<file path="config.mk">
export PLATFORM = asap7
export DESIGN_NAME = sign_narrow_sat
export DESIGN_NICKNAME = d
export VERILOG_FILES = /design/src/rtl/sign_narrow_sat_pkg.sv /design/src/rtl/sign_narrow_sat_pipe_stage.sv /design/src/rtl/sign_narrow_sat.sv
export SDC_FILE = /design/constraint.sdc
export NUM_CORES = 1
export LEC_CHECK = 0
export BUFFER_PORTS_ARGS = -buffer_cell BUFx2_ASAP7_75t_R
export CORE_ASPECT_RATIO = 0.75
export CORE_UTILIZATION = 33
export CORNER = TC
export CTS_CLUSTER_DIAMETER = 5
export DETAILED_ROUTE_END_ITERATION = 6
export GPL_TIMING_DRIVEN = 0
export MAX_ROUTING_LAYER = M5
export PLACE_DENSITY = 0.57
export SYNTH_ARGS = -nofsm -noshare
export SYNTH_HDL_FRONTEND = slang
export SYNTH_SLANG_ARGS = --single-unit
</file>
<file path="constraint.sdc">
# times in ps, capacitances in fF
create_clock -name clk -period 285 [get_ports clk]
set_clock_uncertainty 10 [all_clocks]
set_input_delay 14.25 -clock clk [delete_from_list [all_inputs] [get_ports clk]]
set_output_delay 14.25 -clock clk [all_outputs]
set_load 5 [all_outputs]
</file>
<file path="src/rtl/sign_narrow_sat_pkg.sv">
// Shared narrowing helper: two's-complement IN->OUT width conversion with
// optional saturation, computed on a sign-extended MAX_W-bit carrier.
package sign_narrow_sat_pkg;

  localparam int MAX_W = 32;

  // Full-carrier extremes; shifting right by (MAX_W - w) yields the w-bit max/min.
  localparam logic [MAX_W-1:0] SAT_MAX = {1'b0, {(MAX_W-1){1'b1}}};
  localparam logic [MAX_W-1:0] SAT_MIN = {1'b1, {(MAX_W-1){1'b0}}};

  // sat sits in the LSB so a size cast to (w+1) bits gives {data[w-1:0], sat}.
  typedef struct packed {
    logic [MAX_W-1:0] data;
    logic             sat;
  } narrow_t;

  function automatic narrow_t sat_narrow(input logic [MAX_W-1:0] in_sx,
                                         input logic             sat_en,
                                         input int unsigned      out_w);
    narrow_t          res;
    logic [MAX_W-1:0] upper;
    upper    = $signed(in_sx) >>> (out_w - 1);
    res.data = in_sx;
    res.sat  = 1'b0;
    if (sat_en && (upper != '0) && (upper != '1)) begin
      res.sat  = 1'b1;
      res.data = in_sx[MAX_W-1] ? (SAT_MIN >> (MAX_W - out_w))
                                : (SAT_MAX >> (MAX_W - out_w));
    end
    return res;
  endfunction

endpackage

</file>
<file path="src/rtl/sign_narrow_sat_pipe_stage.sv">
// One valid/ready register slice: accepts whenever empty or draining this cycle,
// holds its word stable while the consumer stalls.
module sign_narrow_sat_pipe_stage #(
  parameter int WIDTH = 8
) (
  input  logic             clk,
  input  logic             reset,
  input  logic             in_valid,
  output logic             in_ready,
  input  logic [WIDTH-1:0] in_data,
  output logic             out_valid,
  input  logic             out_ready,
  output logic [WIDTH-1:0] out_data
);

  logic             valid_q, valid_d;
  logic [WIDTH-1:0] data_q, data_d;

  assign in_ready  = !valid_q || out_ready;
  assign out_valid = valid_q;
  assign out_data  = data_q;

  // NOTE: every output of a combinational block gets a default first so no path can infer a latch.
  always_comb begin
    valid_d = valid_q;
    data_d  = data_q;
    if (in_ready) begin
      valid_d = in_valid;
      if (in_valid) data_d = in_data;
    end
  end

  // NOTE: state registers use non-blocking assignment; the data word is reset too so out_data reads 0 after reset.
  always_ff @(posedge clk or posedge reset) begin
    if (reset) begin
      valid_q <= 1'b0;
      data_q  <= '0;
    end else begin
      valid_q <= valid_d;
      data_q  <= data_d;
    end
  end

endmodule

</file>
<file path="src/rtl/sign_narrow_sat.sv">
// Two-stage narrowing pipeline for write-back of wide results into narrow registers,
// with a sticky count of saturated words handed downstream.
module sign_narrow_sat
  import sign_narrow_sat_pkg::*;
#(
  parameter int IN_WIDTH    = 12,
  parameter int OUT_WIDTH   = 8,
  parameter int COUNT_WIDTH = 8
) (
  input  logic                   clk,
  input  logic                   reset,
  input  logic                   in_valid,
  output logic                   in_ready,
  input  logic [IN_WIDTH-1:0]    in_data,
  input  logic                   in_sat_en,
  output logic                   out_valid,
  input  logic                   out_ready,
  output logic [OUT_WIDTH-1:0]   out_data,
  output logic                   out_sat,
  input  logic                   clear_count,
  output logic [COUNT_WIDTH-1:0] sat_count
);

  localparam int S1_W = IN_WIDTH + 1;
  localparam int S2_W = OUT_WIDTH + 1;
  localparam logic [COUNT_WIDTH-1:0] CNT_MAX = '1;

  if ((IN_WIDTH <= OUT_WIDTH) || (OUT_WIDTH < 2) || (IN_WIDTH > MAX_W)) begin : g_param_check
    $error("sign_narrow_sat: requires MAX_W >= IN_WIDTH > OUT_WIDTH >= 2");
  end

  logic                s1_valid;
  logic                rdy2;
  logic [S1_W-1:0]     s1_bus;
  logic [IN_WIDTH-1:0] s1_data;
  logic                s1_sat_en;
  logic [MAX_W-1:0]    s1_sx;
  logic [S2_W-1:0]     s2_bus_d;
  logic [S2_W-1:0]     s2_bus_q;

  sign_narrow_sat_pipe_stage #(.WIDTH(S1_W)) u_stage1 (
    .clk       (clk),
    .reset     (reset),
    .in_valid  (in_valid),
    .in_ready  (in_ready),
    .in_data   ({in_sat_en, in_data}),
    .out_valid (s1_valid),
    .out_ready (rdy2),
    .out_data  (s1_bus)
  );

  assign {s1_sat_en, s1_data} = s1_bus;
  assign s1_sx    = MAX_W'($signed(s1_data));
  assign s2_bus_d = S2_W'(sat_narrow(s1_sx, s1_sat_en, OUT_WIDTH));

  // Stage 2 in_ready is rdy2, which is what lets stage 1 refill on a handoff edge.
  sign_narrow_sat_pipe_stage #(.WIDTH(S2_W)) u_stage2 (
    .clk       (clk),
    .reset     (reset),
    .in_valid  (s1_valid),
    .in_ready  (rdy2),
    .in_data   (s2_bus_d),
    .out_valid (out_valid),
    .out_ready (out_ready),
    .out_data  (s2_bus_q)
  );

  assign {out_data, out_sat} = s2_bus_q;

  logic [COUNT_WIDTH-1:0] sat_count_q, sat_count_d;

  always_comb begin
    sat_count_d = sat_count_q;
    if (clear_count) begin
      sat_count_d = '0;
    end else if (out_valid && out_ready && out_sat && (sat_count_q != CNT_MAX)) begin
      sat_count_d = sat_count_q + COUNT_WIDTH'(1);
    end
  end

  always_ff @(posedge clk or posedge reset) begin
    if (reset) sat_count_q <= '0;
    else       sat_count_q <= sat_count_d;
  end

  assign sat_count = sat_count_q;

endmodule
</file>
==> results.cfg, run 1 <==
[clock_tree]
clk-insertion-delay-late_ps = 50
cts_max_path_buffers = 2
clock_tree.htree_level_count = 2
path_clk_slew_ps = 30
cts-buffers-inserted = 5
cts_tree = built
ctsResizeCount = 0
postCtsSetupBuffers = 0
cts_root_buffer = BUFx2_ASAP7_75t_R
numClockSinks = 32

[global_routing]
gr-total-overflow = 0
vias_in_the_first_global_route = 1634
grt_max_degree = 33
grt_first_pass_wirelength_um = 703
global_route.usage.total = 0.0667

[synth]
synth.top_cells.by_area = DFFASRHQNx1_ASAP7_75t_R 54%, OA21x2_ASAP7_75t_R 6.8%, NAND2x1_ASAP7_75t_R 6.2%
synthArstFlopShare = 1.00
netlist_instances = 152
synthesis.area_um2 = 22.6
synth.top_cell.area_share = 0.536
synthFlopType = DFFASRHQNx1_ASAP7_75t_R
synthMostInstantiatedCell = DFFASRHQNx1_ASAP7_75t_R
synth_common_cells = 32 x DFFASRHQNx1_ASAP7_75t_R, 24 x INVx1_ASAP7_75t_R, 16 x NAND2x1_ASAP7_75t_R
netlist_cell_types = 21
yosys.area.top_type = DFFASRHQNx1_ASAP7_75t_R
ys_seq_elements = 32
yosys_warnings = 1
mean_cell_area_of_the_mapped_netlist_um2 = 0.149
synth-seq-area-share = 0.536

[cells_and_area]
final_util = 0.470
area.growth.synth_to_final_pct = 38.6
area_of_all_sequential_standard_cells_um2 = 12.1
postLayoutCellArea_um2 = 31.4
final_layout_size_suffix_gt1_frac = 0.431
diodes = 0
nets = 279
fillCellCount = 381
area_of_combinational_cells_with_multiple_inputs_um2 = 8.88

[floorplanning]
die_w_um = 11.6
placementRows = 26
floorplan.core_area_um2 = 66.7
die-height_um = 9.17
top_level_ports = 37
fp.dieArea_um2 = 106
initial_core_util = 0.339

[place]
post_dp_cell_area_um2 = 28.1
io_buffers = 36
dp_hpwl_um = 295
routabilityCongestion = 0.502
dp_worst_setup_slack_ps = 13.9

[job]
max_cap_viol_count = 0

[route]
vias = 1675
ant_nets = 0
finalWirelength_um = 401
avgViaCountPerCell = 5.33
route.detailed.drc = 0
detail_route.wl_per_cell_um = 1.28
dr.first_iter.drc_count = 39
detail_route.first_pass.iterations = 2

[setup_path]
r2r-start = u_stage2.out_valid
critical_path_buf_inv_count = 2
critPathLaunchType = flop
worstPathRequired_ps = 308
critical_path_class = reg -> reg
kind_of_capture_point_of_the_worst_setup_path = flop
critPathMaxFanout = 10
crit_family = flip-flops
worstPathCellList = OR3x1, BUFx3, NAND2x1, BUFx2, OA21x2
timing.critical_path.from = u_stage2.out_valid
cp.arrival_ps = 301
cpPeakStageDelay_ps = 85
critPathSlowestCell = DFFASRHQNx1_ASAP7_75t_R

[min_path]
hold_path.startpoint = in_data[7]
hold_path_class = in -> reg

[pwr]
p_leak_nw = 21.2
power.share.combinational = 0.312
switching_share = 0.353
switching_power_uw = 118
highest_ir_drop_seen_on_vdd_mv = 2.45
pwr-share-clk = 0.237
power.total_uw = 333
seqPwrFrac = 0.451
power_report.internal_total_uw = 215
power.density_cell_area_mw_per_mm2 = 10600

[timing]
maxSlewHeadroom = 0.144
hold_viol = 0
finalMaxSlewViolations = 0
final.setup.worst_slack_ps = 6.95
setup_viol = 0
rsz0062_at_grt = no
timing.final.crit_period_ps = 278
pin_slew_with_the_least_headroom_to_its_limit_ps = 274
max_clock_freq_mhz = 3600
finalSetupTns_ps = 0
final.period_utilization = 0.976

[outcome]
result_of_the_run = finished, final reports clean
[what timing repair did]
action                                  CTS  global route
endpoints found under the setup margin    0             0
endpoints found under the hold margin    22             0
hold buffers                             35             0
[worst paths after layout]
kind,endpoint,slack [ps],cells past startpoint
worst max-delay path,u_stage1.out_data[4],7,5
min in group asynchronous,sat_count[2],20,2
worst min register to register,u_stage2.out_data[1],46,1
worst max register to register,u_stage1.out_data[4],7,5
max in group asynchronous,u_stage1.out_data[2],199,2
worst min-delay path,u_stage1.out_data[7],5,4
[cell usage in the layout (no fill, tap or decap), drive strengths merged, types with 3 or more instances in the layout]
| master | synthesis | final |
|---|---|---|
| OAI21 | 5 | 5 |
| INV | 24 | 24 |
| BUF | 6 | 85 |
| AOI21 | 7 | 7 |
| AND3 | 6 | 6 |
| OR3 | 10 | 10 |
| TIEHI | 1 | 32 |
| OA21 | 15 | 15 |
| OR2 | 3 | 3 |
| OA211 | 9 | 9 |
| OR4 | 5 | 5 |
| NOR2 | 7 | 7 |
| AO21 | 3 | 3 |
| DFFASRHQN | 32 | 32 |
| NAND2 | 16 | 16 |
[logic make-up after synthesis]
kind of cell           count (synthesis)  share of synthesized area
buffers and inverters                 30                     0.0702
flip-flops                            32                      0.536
AND/OR/NAND/NOR                       49                      0.197
other                                  1                    0.00193
AO/OA/AOI/OAI                         40                      0.195
[layout make-up]
cell class,instances,share of cell area
Timing Repair Buffer,71,0.165
Tap cell,52,0.0483
Multi-Input combinational cell,89,0.283
Sequential cell,32,0.387
Clock buffer,8,0.0218
Inverter,24,0.0335
Tie cell,32,0.0446
Buffer,6,0.0172
[worst min-delay path: cells and delay by family]
kind / cells / cell delay (ps)
buf+inv: 3 / 48
compound gates: 1 / 22
[state kept, by name (all words and copies together), names as in the netlist]
| register | flops |
|---|---|
| u_stage1.out_data | 13 |
| u_stage2.out_data | 9 |
| sat_count | 8 |
| u_stage1.out_valid | 1 |
| u_stage2.out_valid | 1 |
[stage by stage]
step,hold WS (ps),instances
6_report,4.88,314
3_3_place_gp,21.6,271
3_5_place_dp,21.2,271
4_1_cts,2.89,314
5_1_grt,1.64,314
2_1_floorplan,-0.246,183
[metal layers]
layer / global-route usage / vias up / wire, µm
M3: 0.0937 / 66 / 181
M5: 0.0199 / 0 / 16
M1: - / 689 / -
M4: 0.0222 / 21 / 23
M2: 0.116 / 899 / 179
M7: - / - / 0
M6: - / 0 / 0
[power by group through the flow]
stage          clock (mW)  sequential (mW)  combinational, mW
2_1_floorplan           0            0.151             0.0746
3_3_place_gp            0            0.154             0.0966
3_5_place_dp            0            0.154             0.0971
4_1_cts            0.0810            0.150              0.105
5_1_grt            0.0844            0.152              0.110
6_report           0.0790            0.150              0.104
Power figures use the tool's default switching activity.
==> run 2, diff against run 1 <==
--- a/config.mk
+++ b/config.mk
@@ -5,6 +5,7 @@
 export SDC_FILE = /design/constraint.sdc
 export NUM_CORES = 1
 export LEC_CHECK = 0
+export ABC_AREA = 1
 export BUFFER_PORTS_ARGS = -buffer_cell BUFx2_ASAP7_75t_R
 export CORE_ASPECT_RATIO = 0.75
 export CORE_UTILIZATION = 33
==> results.cfg, run 2 <==
[outcome]
result_of_the_run = finished, final reports clean

[synth]
netlist_cell_types = 24
synth.top_cell.area_share = 0.479
mean_cell_area_of_the_mapped_netlist_um2 = 0.140
synth_common_cells = 34 x INVx1_ASAP7_75t_R, 32 x DFFASRHQNx1_ASAP7_75t_R, 15 x AO21x1_ASAP7_75t_R, 15 x AOI21x1_ASAP7_75t_R
synth-seq-area-share = 0.479
synthesis.area_um2 = 25.3
synth.top_cells.by_area = DFFASRHQNx1_ASAP7_75t_R 48%, AOI21x1_ASAP7_75t_R 6.9%, OAI21x1_ASAP7_75t_R 6.4%
synthArstFlopShare = 1.00
netlist_instances = 181
yosys.area.top_type = DFFASRHQNx1_ASAP7_75t_R
synthFlopType = DFFASRHQNx1_ASAP7_75t_R
ys_seq_elements = 32
yosys_warnings = 1
synthMostInstantiatedCell = INVx1_ASAP7_75t_R

[cells_and_area]
diodes = 0
area.growth.synth_to_final_pct = 36.0
fillCellCount = 414
area_of_combinational_cells_with_multiple_inputs_um2 = 10.9
final_common_cell = BUFx2_ASAP7_75t_R
final_layout_size_suffix_gt1_frac = 0.384
largest_register_ff_count = 13
stdcell_count = 346
postLayoutCellArea_um2 = 34.5
nets = 309
area_of_all_sequential_standard_cells_um2 = 12.1
mostFrequentLayoutCells = 79 x BUFx2_ASAP7_75t_R, 34 x INVx1_ASAP7_75t_R, 32 x DFFASRHQNx1_ASAP7_75t_R, 32 x TIEHIx1_ASAP7_75t_R

[timing]
finalMaxSlewViolations = 0
hold_viol = 0
final.period_utilization = 0.948
finalSetupTns_ps = 0
setup_viol = 0
timing.final.crit_period_ps = 270
rsz0062_at_grt = no
final.hold.worst_slack_ps = 2.15
maxSlewHeadroom = 0.165
max_clock_freq_mhz = 3700
pin_slew_with_the_least_headroom_to_its_limit_ps = 267

[floorplanning]
initial_core_util = 0.346
fp.dieArea_um2 = 116
floorplan.core_area_um2 = 73.2
die_w_um = 12.1
die-height_um = 9.59
top_level_ports = 37
placementRows = 27

[route]
vias = 1840
route.detailed.drc = 0
ant_nets = 0
detail_route.wl_per_cell_um = 1.34
detail_route.first_pass.iterations = 2
dr.first_iter.drc_count = 32
finalWirelength_um = 464
avgViaCountPerCell = 5.32

[setup_path]
reg2reg_end = u_stage1.out_data[7]
critical_path_class = reg -> out
cpPeakStageDelay_ps = 87
critPathMaxFanout = 10
critPathSlowestCell = DFFASRHQNx1_ASAP7_75t_R
worstPathCellList = NOR2x2, NAND2x2, BUFx6f, BUFx2
reg2reg_slack_ps = 30
r2r-start = u_stage2.out_valid
cp.arrival_ps = 246
critPathLaunchType = flop
worstPathRequired_ps = 261
kind_of_capture_point_of_the_worst_setup_path = output pin
crit_family = flip-flops
r2r.worst_path.cells = 6
critical_path_buf_inv_count = 2

[global_routing]
gr-total-overflow = 0
grt_first_pass_wirelength_um = 801
grt_max_degree = 33
global_route.usage.total = 0.0705
vias_in_the_first_global_route = 1815

[min_path]
hold_path_class = in -> reg
hold-path-cell-count = 4
hold_path.startpoint = out_ready
hold-path-endpoint = u_stage1.out_valid

[clock_tree]
numClockSinks = 32
postCtsSetupBuffers = 0
ctsResizeCount = 0
clock_tree.htree_level_count = 2
path_clk_slew_ps = 30
cts-buffers-inserted = 5
cts_max_path_buffers = 2
cts_tree = built
clk-insertion-delay-late_ps = 50
postCtsHoldBufs = 36
cts_root_buffer = BUFx2_ASAP7_75t_R

[place]
dp.cells = 302
post_dp_cell_area_um2 = 30.9
dp_hpwl_um = 357
io_buffers = 36
routabilityCongestion = 0.521

[pwr]
highest_ir_drop_seen_on_vdd_mv = 2.68
p_leak_nw = 22.8
power.density_cell_area_mw_per_mm2 = 10600

[job]
max_cap_viol_count = 0
==> run 2: worst max-delay path by stage <==
stage,end,start,slack [ps],depth (start not counted)
3_5_place_dp,sat_count[0],sat_count[4],42,6
2_1_floorplan,sat_count[0],sat_count[0],57,5
6_report,in_ready,u_stage2.out_valid,15,4
3_3_place_gp,sat_count[0],sat_count[4],43,6
5_1_grt,in_ready,u_stage2.out_valid,4,4
4_1_cts,in_ready,u_stage2.out_valid,13,4
==> run 2: final cells by class <==
type | count | share of cell area
clock buffer | 8 | 0.0275
timing repair buffer | 72 | 0.152
buffer | 5 | 0.0135
multi-input combinational | 105 | 0.318
tap | 54 | 0.0457
sequential | 32 | 0.352
inverter | 38 | 0.0508
tie | 32 | 0.0406
==> run 2: kinds of logic (layout without fill, tap and decap cells) <==
family	count (synthesis)	in the layout	synth area share
AO/OA/AOI/OAI	48	48	0.206
buffers and inverters	43	123	0.0875
flip-flops	32	32	0.479
other	1	32	0.00173
AND/OR/NAND/NOR	57	57	0.226
==> run 2: where the power goes <==
part | switching, mW | internal (mW) | leakage (nW)
clock network | 0.0450 | 0.0588 | 1.19
registers | 0.0112 | 0.127 | 5.45
logic | 0.0730 | 0.0498 | 16.1
==> run 2: tightest hold or removal path, cell delays in order <==
cell and delay, ps:
BUFx2_ASAP7_75t_R 13, BUFx2_ASAP7_75t_R 21, NOR2x2_ASAP7_75t_R 12, AO21x1_ASAP7_75t_R 21
==> run 2: metal layers <==
metal / vias to the layer above / GRT usage / routed length (µm)
M5: 0 / 0.0265 / 28
M4: 25 / 0.0153 / 24
M6: 0 / - / 0
M3: 72 / 0.0889 / 192
M2: 991 / 0.137 / 218
M1: 752 / - / -
M7: - / - / 0
==> run 2: per-stage QoR <==
stage                     setup WS, ps   util  total power [mW]
final                             14.9  0.471             0.365
after floorplan                   57.3      -             0.230
after global routing              4.13  0.471             0.379
after CTS                         12.6  0.471             0.368
after global placement            42.9  0.422             0.256
after detailed placement          41.7  0.422             0.256
==> run 3, diff against run 2 <==
--- a/config.mk
+++ b/config.mk
@@ -10,6 +10,7 @@
 export CORE_ASPECT_RATIO = 0.75
 export CORE_UTILIZATION = 33
 export CORNER = TC
+export CTS_BUF_LIST = BUFx4_ASAP7_75t_R BUFx8_ASAP7_75t_R BUFx16f_ASAP7_75t_R
 export CTS_CLUSTER_DIAMETER = 5
 export DETAILED_ROUTE_END_ITERATION = 6
 export GPL_TIMING_DRIVEN = 0
==> results.cfg, run 3 (synthesis gave the netlist of run 2 again) <==
[outcome]
result_of_the_run = finished, final reports clean

[floorplanning]
placementRows = 27
die_w_um = 12.1
floorplan.core_area_um2 = 73.2
initial_core_util = 0.346
top_level_ports = 37
fp.dieArea_um2 = 116
die-height_um = 9.59

[cells_and_area]
area.growth.synth_to_final_pct = 35.7
final_util = 0.470
final_common_cell = BUFx2_ASAP7_75t_R
mostFrequentLayoutCells = 75 x BUFx2_ASAP7_75t_R, 34 x INVx1_ASAP7_75t_R, 32 x DFFASRHQNx1_ASAP7_75t_R, 32 x TIEHIx1_ASAP7_75t_R
largest_register_ff_count = 13
final_layout_size_suffix_gt1_frac = 0.386
diodes = 0
nets = 310

[timing]
timing.final.crit_period_ps = 271
pin_slew_with_the_least_headroom_to_its_limit_ps = 267
setup_viol = 0
finalSetupTns_ps = 0
finalMaxSlewViolations = 0
hold_viol = 0
final.period_utilization = 0.950
rsz0062_at_grt = no
maxSlewHeadroom = 0.166
max_clock_freq_mhz = 3690

[global_routing]
grt_max_degree = 33
global_route.usage.total = 0.0712
gr-total-overflow = 0
grt_first_pass_wirelength_um = 805
vias_in_the_first_global_route = 1821

[place]
routabilityCongestion = 0.521
dp_hpwl_um = 357
io_buffers = 36

[setup_path]
critPathMaxFanout = 10
cp.arrival_ps = 246
reg2reg_slack_ps = 33
critPathLaunchType = flop
critical_path_class = reg -> out
worstPathRequired_ps = 261
kind_of_capture_point_of_the_worst_setup_path = output pin

[route]
vias = 1839
avgViaCountPerCell = 5.30
detail_route.wl_per_cell_um = 1.34
route.detailed.drc = 0
ant_nets = 0
dr.first_iter.drc_count = 34
detail_route.first_pass.iterations = 3
finalWirelength_um = 466

[clock_tree]
cts_tree = built
path_clk_slew_ps = 20
cts_max_path_buffers = 2
ctsResizeCount = 0
clock_tree.htree_level_count = 2
cts-buffers-inserted = 5
cts_root_buffer = BUFx4_ASAP7_75t_R
numClockSinks = 32
postCtsSetupBuffers = 0
clk-insertion-delay-late_ps = 54

[min_path]
hold_path_class = in -> reg

[pwr]
power.density_cell_area_mw_per_mm2 = 10200
highest_ir_drop_seen_on_vdd_mv = 2.83
p_leak_nw = 22.6

[job]
max_cap_viol_count = 0
-- run 3: cell count changes in the layout (fill, tap and decap cells not counted), sizes merged --
cell,before,now
BUF,85,84
INV,38,40
-- run 3: layout make-up --
| class | count | area, µm² |
|---|---|---|
| timing repair buffer | 73 | 5.32 |
| sequential | 32 | 12.1 |
| buffer | 5 | 0.467 |
| tap | 54 | 1.57 |
| fill | 427 | 38.8 |
| clock buffer | 6 | 0.685 |
| tie | 32 | 1.40 |
| inverter | 38 | 1.75 |
| clock inverter | 2 | 0.117 |
| multi-input combinational | 105 | 10.9 |
-- run 3: worst paths after layout --
check | to | cells past startpoint | startpoint
setup / recovery | in_ready | 4 | u_stage2.out_valid
hold / removal | u_stage1.out_valid | 4 | out_ready
setup reg to reg | u_stage1.out_data[7] | 6 | u_stage2.out_valid
hold reg to reg | u_stage2.out_data[1] | 3 | u_stage1.out_data[0]
max in group asynchronous | u_stage1.out_data[0] | 2 | reset
min in group asynchronous | u_stage2.out_data[4] | 2 | reset
-- run 3: routing by layer --
metal	up-vias	wire (µm)	track usage
M1	754	-	-
M6	0	0	-
M5	0	29	0.0276
M3	62	195	0.0903
M7	-	0	-
M4	26	22	0.0163
M2	997	218	0.136
-- run 3: where the power goes --
group | leakage [nW] | switching [mW] | internal [mW] | total, mW
combinational | 16.2 | 0.0731 | 0.0500 | 0.123
sequential | 5.45 | 0.0112 | 0.128 | 0.139
clock | 0.938 | 0.0452 | 0.0451 | 0.0903
total | 22.6 | 0.130 | 0.223 | 0.352
-- run 3: worst max-delay path, cell delays in order (launching register included) --
cell,delay [ps]
DFFASRHQNx1_ASAP7_75t_R,84
NOR2x2_ASAP7_75t_R,26
NAND2x2_ASAP7_75t_R,24
BUFx6f_ASAP7_75t_R,26
BUFx2_ASAP7_75t_R,29
-- run 3: timing repair --
action / in CTS / in global routing
setup endpoints to repair: 0 / 0
hold endpoints to repair: 17 / 0
hold buffers: 37 / 0
-- run 3: per-stage QoR --
stage | instance area [µm²] | instances | worst slack, ps | hold slack (ps) | total power, mW
2_1_floorplan | 26.7 | 212 | 57.3 | 1.19 | 0.230
3_3_place_gp | 30.9 | 302 | 42.9 | 20.4 | 0.256
3_5_place_dp | 30.9 | 302 | 41.7 | 21.6 | 0.256
4_1_cts | 34.4 | 347 | 12.6 | 1.09 | 0.355
5_1_grt | 34.4 | 347 | 5.17 | 2.41 | 0.367
6_report | 34.4 | 347 | 14.3 | 1.99 | 0.352
